[config.mk]
export PLATFORM = asap7
export DESIGN_NAME = fir_mac_pipe_flat
export DESIGN_NICKNAME = d
export VERILOG_FILES = /design/src/rtl/fir_mac_pipe_if.sv /design/src/rtl/fir_mac_pipe.sv /design/src/flat_wrapper.sv
export SDC_FILE = /design/constraint.sdc
export NUM_CORES = 2
export LEC_CHECK = 0
export BUFFER_PORTS_ARGS = -buffer_cell BUFx2_ASAP7_75t_R
export CORE_UTILIZATION = 40
export CORNER = BC
export CTS_BUF_LIST = BUFx8_ASAP7_75t_R
export DETAILED_ROUTE_END_ITERATION = 10
export SETUP_SLACK_MARGIN = 2.0
export SLEW_MARGIN = 20
export SYNTH_ARGS = -nofsm -noshare
export SYNTH_HDL_FRONTEND = slang
export SYNTH_SLANG_ARGS = --single-unit
[constraint.sdc]
# times in ps, capacitances in fF
create_clock -name clock -period 1640 [get_ports clock]
set_clock_uncertainty 5 [all_clocks]
set_input_delay 164 -clock clock [delete_from_list [all_inputs] [get_ports clock]]
set_output_delay 164 -clock clock [all_outputs]
set_load 10 [all_outputs]
[src/rtl/fir_mac_pipe_if.sv]
// Sample/result bundle for fir_mac_pipe: operands with frame markers in, accumulator and rounded result out.
interface fir_mac_pipe_if #(
    parameter int AW    = 18,
    parameter int BW    = 36,
    parameter int GUARD = 14,
    parameter int OUT_W = 24
);
    localparam int ACC_W = AW + BW + GUARD;

    logic                    in_valid;
    logic signed [AW-1:0]    in_a;
    logic signed [BW-1:0]    in_b;
    logic                    in_first;
    logic                    in_last;
    logic signed [ACC_W-1:0] acc_out;
    logic signed [OUT_W-1:0] res_out;
    logic                    res_valid;
    logic                    ovf;

    modport master (
        output in_valid, in_a, in_b, in_first, in_last,
        input  acc_out, res_out, res_valid, ovf
    );

    modport slave (
        input  in_valid, in_a, in_b, in_first, in_last,
        output acc_out, res_out, res_valid, ovf
    );
endinterface

[src/rtl/fir_mac_pipe.sv]
// Pipelined signed MAC with framed accumulation, half-up rounded result and sticky overflow.
// Define FIR_MAC_SAT_EN to saturate the shifted result to OUT_W bits; otherwise it wraps.
module fir_mac_pipe #(
    parameter int AW         = 18,
    parameter int BW         = 36,
    parameter int GUARD      = 14,
    parameter int MUL_STAGES = 2,
    parameter int OUT_W      = 24,
    parameter int SHIFT      = 16
) (
    input logic           clock,
    input logic           reset,
    fir_mac_pipe_if.slave bus
);
    localparam int PW    = AW + BW;
    localparam int ACC_W = PW + GUARD;
    localparam int SW    = ACC_W + 1;
    localparam int RW    = (SW > OUT_W + 1) ? SW : OUT_W + 1;
    // Half-LSB rounding constant; collapses to zero when SHIFT is zero.
    localparam logic [SW-1:0] RND = (SW'(1) << SHIFT) >> 1;

    logic signed [AW-1:0]    a_q;
    logic signed [BW-1:0]    b_q;
    logic                    v_q;
    logic                    f_q;
    logic                    l_q;
    logic signed [PW-1:0]    prod;

    logic signed [PW-1:0]    p_pipe  [MUL_STAGES];
    logic                    pv_pipe [MUL_STAGES];
    logic                    pf_pipe [MUL_STAGES];
    logic                    pl_pipe [MUL_STAGES];

    logic                    pv;
    logic                    pf;
    logic                    pl;
    logic signed [ACC_W-1:0] p_ext;
    logic signed [ACC_W-1:0] sum;
    logic signed [ACC_W-1:0] acc_q;
    logic signed [ACC_W-1:0] acc_next;
    logic                    add_ovf;
    logic                    ovf_q;
    logic                    ovf_next;

    logic signed [SW-1:0]    rnd_q;
    logic                    rnd_v;
    logic signed [SW-1:0]    shifted;
    logic [OUT_W-1:0]        reduced;
    logic [OUT_W-1:0]        res_q;
    logic                    res_v_q;

    assign prod = PW'(a_q) * PW'(b_q);

    always_ff @(posedge clock or posedge reset) begin
        if (reset) begin
            a_q <= '0;
            b_q <= '0;
            v_q <= 1'b0;
            f_q <= 1'b0;
            l_q <= 1'b0;
            for (int unsigned i = 0; i < MUL_STAGES; i++) begin
                p_pipe[i]  <= '0;
                pv_pipe[i] <= 1'b0;
                pf_pipe[i] <= 1'b0;
                pl_pipe[i] <= 1'b0;
            end
        end else begin
            v_q <= bus.in_valid;
            f_q <= bus.in_valid & bus.in_first;
            l_q <= bus.in_valid & bus.in_last;
            if (bus.in_valid) begin
                a_q <= bus.in_a;
                b_q <= bus.in_b;
            end
            p_pipe[0]  <= prod;
            pv_pipe[0] <= v_q;
            pf_pipe[0] <= f_q;
            pl_pipe[0] <= l_q;
            for (int unsigned i = 1; i < MUL_STAGES; i++) begin
                p_pipe[i]  <= p_pipe[i-1];
                pv_pipe[i] <= pv_pipe[i-1];
                pf_pipe[i] <= pf_pipe[i-1];
                pl_pipe[i] <= pl_pipe[i-1];
            end
        end
    end

    assign pv    = pv_pipe[MUL_STAGES-1];
    assign pf    = pf_pipe[MUL_STAGES-1];
    assign pl    = pl_pipe[MUL_STAGES-1];
    assign p_ext = ACC_W'(p_pipe[MUL_STAGES-1]);

    // A first product reloads the accumulator, so it can neither overflow nor inherit ovf.
    always_comb begin
        sum      = acc_q + p_ext;
        add_ovf  = (acc_q[ACC_W-1] == p_ext[ACC_W-1]) && (sum[ACC_W-1] != acc_q[ACC_W-1]);
        acc_next = pf ? p_ext : sum;
        ovf_next = pf ? 1'b0 : (ovf_q | add_ovf);
    end

    always_ff @(posedge clock or posedge reset) begin
        if (reset) begin
            acc_q   <= '0;
            ovf_q   <= 1'b0;
            rnd_q   <= '0;
            rnd_v   <= 1'b0;
            res_q   <= '0;
            res_v_q <= 1'b0;
        end else begin
            if (pv) begin
                acc_q <= acc_next;
                ovf_q <= ovf_next;
            end
            rnd_v <= pv & pl;
            if (pv & pl) begin
                rnd_q <= SW'(acc_next) + signed'(RND);
            end
            res_v_q <= rnd_v;
            if (rnd_v) begin
                res_q <= reduced;
            end
        end
    end

`ifdef FIR_MAC_SAT_EN
    localparam logic signed [RW-1:0] SAT_MAX = signed'((RW'(1) << (OUT_W - 1)) - RW'(1));
    localparam logic signed [RW-1:0] SAT_MIN = ~SAT_MAX;
    logic signed [RW-1:0] ext;

    always_comb begin
        shifted = rnd_q >>> SHIFT;
        ext     = RW'(shifted);
        if (ext > SAT_MAX) begin
            reduced = SAT_MAX[OUT_W-1:0];
        end else if (ext < SAT_MIN) begin
            reduced = SAT_MIN[OUT_W-1:0];
        end else begin
            reduced = ext[OUT_W-1:0];
        end
    end
`else
    always_comb begin
        shifted = rnd_q >>> SHIFT;
        reduced = OUT_W'(shifted);
    end
`endif

    assign bus.acc_out   = acc_q;
    assign bus.ovf       = ovf_q;
    assign bus.res_out   = res_q;
    assign bus.res_valid = res_v_q;
endmodule

[src/flat_wrapper.sv]
// flat-port wrapper written by rule: the top's interface ports become plain ports
module fir_mac_pipe_flat 
#(
    parameter int AW         = 18,
    parameter int BW         = 36,
    parameter int GUARD      = 14,
    parameter int MUL_STAGES = 2,
    parameter int OUT_W      = 24,
    parameter int SHIFT      = 16
)
  (clock, reset, bus_in_valid, bus_in_a, bus_in_b, bus_in_first, bus_in_last, bus_acc_out, bus_res_out, bus_res_valid, bus_ovf);
  fir_mac_pipe_if #(.AW(AW), .BW(BW), .GUARD(GUARD), .OUT_W(OUT_W)) bus_i ();
  input logic clock;
  input logic reset;
  input wire logic [$bits(bus_i.in_valid)-1:0] bus_in_valid;
  input wire logic [$bits(bus_i.in_a)-1:0] bus_in_a;
  input wire logic [$bits(bus_i.in_b)-1:0] bus_in_b;
  input wire logic [$bits(bus_i.in_first)-1:0] bus_in_first;
  input wire logic [$bits(bus_i.in_last)-1:0] bus_in_last;
  output wire logic [$bits(bus_i.acc_out)-1:0] bus_acc_out;
  output wire logic [$bits(bus_i.res_out)-1:0] bus_res_out;
  output wire logic [$bits(bus_i.res_valid)-1:0] bus_res_valid;
  output wire logic [$bits(bus_i.ovf)-1:0] bus_ovf;
  assign bus_i.in_valid = bus_in_valid;
  assign bus_i.in_a = bus_in_a;
  assign bus_i.in_b = bus_in_b;
  assign bus_i.in_first = bus_in_first;
  assign bus_i.in_last = bus_in_last;
  assign bus_acc_out = bus_i.acc_out;
  assign bus_res_out = bus_i.res_out;
  assign bus_res_valid = bus_i.res_valid;
  assign bus_ovf = bus_i.ovf;
  fir_mac_pipe #(.AW(AW), .BW(BW), .GUARD(GUARD), .MUL_STAGES(MUL_STAGES), .OUT_W(OUT_W), .SHIFT(SHIFT)) u_core (.clock(clock), .reset(reset), .bus(bus_i));
endmodule
==> flow_metrics.py <==
metrics = {
    "cells_and_area": {
        "areaGrowthSynthToFinish_pct": 5.22,
        "drive_gt1_share_pct": 26.1,
        "antenna_cells": 0,
        "fin_nets": 5589,
        "final_cell_mix": "1199 x INVx1, 624 x NOR2x1, 583 x FAx1",
        "final_common_cell": "INVx1",
    },
    "floorplanning": {
        "die_x_um": 39.2,
        "io_pins": 153,
        "die_h_um": 39.2,
        "start_util_pct": 40.3,
        "die-area_mm2": 0.00154,
        "core_area_mm2": 0.00137,
        "rows": 137,
    },
    "yosys": {
        "synthAdderAreaFrac_pct": 24.4,
        "seq_area_frac_synth_pct": 19.9,
        "synthSimpleGateAreaFrac_pct": 21.4,
        "syn_avg_cell_area_um2": 0.118,
        "synth_comb_area_leader": "adder cells",
        "synthXorXnorAreaFrac_pct": 9.99,
        "synth_area_leader_cell": "FAx1",
        "syn_inst": 4684,
        "async_reset_ff_share_pct": 100,
        "synthesis.area_um2": 554,
        "synthDistinctLibCells": 47,
        "synth.area.top_cells": "FAx1 21%, DFFASRHQNx1 20%, NOR2x1 9.9%",
        "synth_ff_type": "DFFASRHQNx1",
        "synth-compound-area-share_pct": 11.6,
        "ys_warn_count": 1,
        "ys_ff_latch": 290,
        "synth_top_area_share_pct": 21.5,
    },
    "global_routing": {
        "grt.overflow.total": 0,
        "grt_pass1_wl_um": 18200,
        "grt_pass1_vias": 34251,
        "gr-usage-all-layers_pct": 9.10,
        "grt_max_degree": 119,
    },
    "detailed_routing": {
        "drt_pre_antenna_iters": 4,
        "antenna_left": 0,
        "m4_length_um": 1090,
        "first_iter_violations": 933,
        "routed_wl_um": 11400,
        "wl_m3_um": 5570,
        "wl_per_cell_um": 2.14,
        "vias": 36149,
        "via_per_inst": 6.79,
        "wl_m2_um": 4580,
        "drc": 0,
    },
    "timing": {
        "whs_ps": 21.5,
        "max_clock_freq_ghz": 1.17,
        "setup_violations": 0,
        "slew_headroom_pct": 25.7,
        "rsz0062_at_grt": "no",
        "final-max-slew-violation-count": 0,
        "tightest_slew_ps": 238,
        "post-route-min-period_ps": 858,
        "finalSetupTns_ps": 0,
        "timing.final.crit_share_pct": 52.3,
        "hold_violations": 0,
    },
    "worst_setup_path": {
        "cp_common_cell": "FAx1",
        "start_kind": "register",
        "slowest_delay_ps": 96,
        "critical_path_buf_inv_count": 4,
        "crit_fanout": 44,
        "path_delay_family": "compound AO/OA/AOI/OAI gates",
        "end_kind": "register",
        "crit_slowest_cell": "FAx1",
        "crit_arrival_ps": 908,
        "worstPathRequired_ps": 1690,
        "crit_type": "reg -> reg",
    },
    "clock_network": {
        "cts_tree": "done",
        "clock_sinks": 290,
        "post_cts_resized": 0,
        "clk_latency_ps": 70,
        "clk_pin_slew_ps": 13,
        "cts_setup_buffers": 0,
        "ctsHoldBuffers": 0,
        "clk_path_buf_depth": 3,
        "htree_levels": 2,
        "cts_buffers": 40,
        "clock-root-buffer": "BUFx8",
    },
    "status": {
        "outcome": "finished, final reports clean",
    },
    "place": {
        "portBuffers": 152,
        "place_congestion": 0.589,
        "hpwl_um": 9050,
    },
    "flow_run": {
        "max-cap-violations": 0,
    },
    "min_path": {
        "min_path_type": "reg -> reg",
    },
}
[kinds of logic after synthesis]
group,Yosys count
DFF,290
AOI/OAI and AO/OA,570
xor gates and xnor gates,344
and+or+nand+nor,1327
other,1
buffers and inverters,1447
adders and majority gates,705
[final cells by class]
type                    count  area (µm²)
multi-input cells        2946         373
clock inverters            19        1.66
repair buffers            181        13.8
fillers                  7129         792
inverters                1198        52.5
tie cells                 290        12.7
well taps                 343        10.0
clock buffers              53        9.27
flip-flops and latches    290         110
[routing by layer]
| metal | global-route usage, % | share of wire [%] | vias to the layer above |
|---|---|---|---|
| M7 | 0 | 0 | - |
| M1 | - | - | 12852 |
| M6 | 0 | 0 | 0 |
| M5 | 0.956 | 1.3 | 2 |
| M2 | 23.6 | 40 | 21281 |
| M3 | 18.1 | 49 | 1887 |
| M4 | 1.83 | 9.6 | 127 |
[sequential cells by signal, indices dropped and copies added, names as in the netlist]
signal                cells
u_core.bus.res_out       24
u_core.bus.res_valid      1
u_core.p_ext             54
u_core.pf                 1
u_core.v_q                1
u_core.bus.ovf            1
u_core.pf_pipe            1
u_core.a_q               18
u_core.b_q               36
u_core.pv_pipe            1
u_core.pl_pipe            1
u_core.pv                 1
u_core.bus.acc_out       68
u_core.f_q                1
u_core.rnd_q             24
u_core.rnd_v              1
u_core.l_q                1
u_core.pl                 1
u_core.p_pipe            54
[path summary, 6_finish.rpt]
path	from	end	slack, ps	cells after the start
min in group asynchronous	reset	u_core.b_q[35]	124	2
max reg2reg	u_core.a_q[7]	u_core.p_pipe[105]	782	26
min reg2reg	u_core.p_pipe[79]	u_core.p_ext[25]	22	1
min	u_core.p_pipe[79]	u_core.p_ext[25]	22	1
max in group asynchronous	reset	u_core.p_ext[10]	1345	3
max	u_core.a_q[7]	u_core.p_pipe[105]	782	26
[cell usage after synthesis (2+ instances only)]
cell / count
AO221x1: 12
AO31x2: 5
BUFx6f: 4
DFFASRHQNx1: 290
MAJx2: 122
XNOR2x1: 6
AOI21x1: 42
OA211x2: 25
AO211x2: 3
OR2x4: 3
AO22x1: 35
AO32x1: 31
AOI211x1: 5
OAI22x1: 8
XNOR2x2: 150
OA21x2: 179
OR4x1: 21
XOR2x2: 187
OA31x2: 10
AO222x2: 3
NOR2x1: 624
AND4x1: 13
AND4x2: 3
NAND2x1: 194
OR3x1: 44
INVx1: 1198
AND3x1: 68
OR3x2: 3
BUFx3: 8
OA22x2: 14
OA222x2: 2
AOI22x1: 7
OR2x2: 164
OAI21x1: 45
AND5x1: 8
AND5x2: 3
FAx1: 583
AO21x1: 143
NAND3x1: 7
OR5x1: 2
AND2x2: 168
BUFx2: 237
[per-stage QoR]
step           cells  setup WS (ps)  instance area, µm²  util, %
6_report        5320            782                 582     42.4
5_1_grt         5320            764                 582     42.4
4_1_cts         5320            810                 582     42.4
3_5_place_dp    5248            811                 571     41.6
3_3_place_gp    5248            817                 571     41.6
2_1_floorplan   4973            885                 566        -
Power is not shown: default switching activity piles up to over one toggle a cycle in this logic, so the estimate is an artifact.
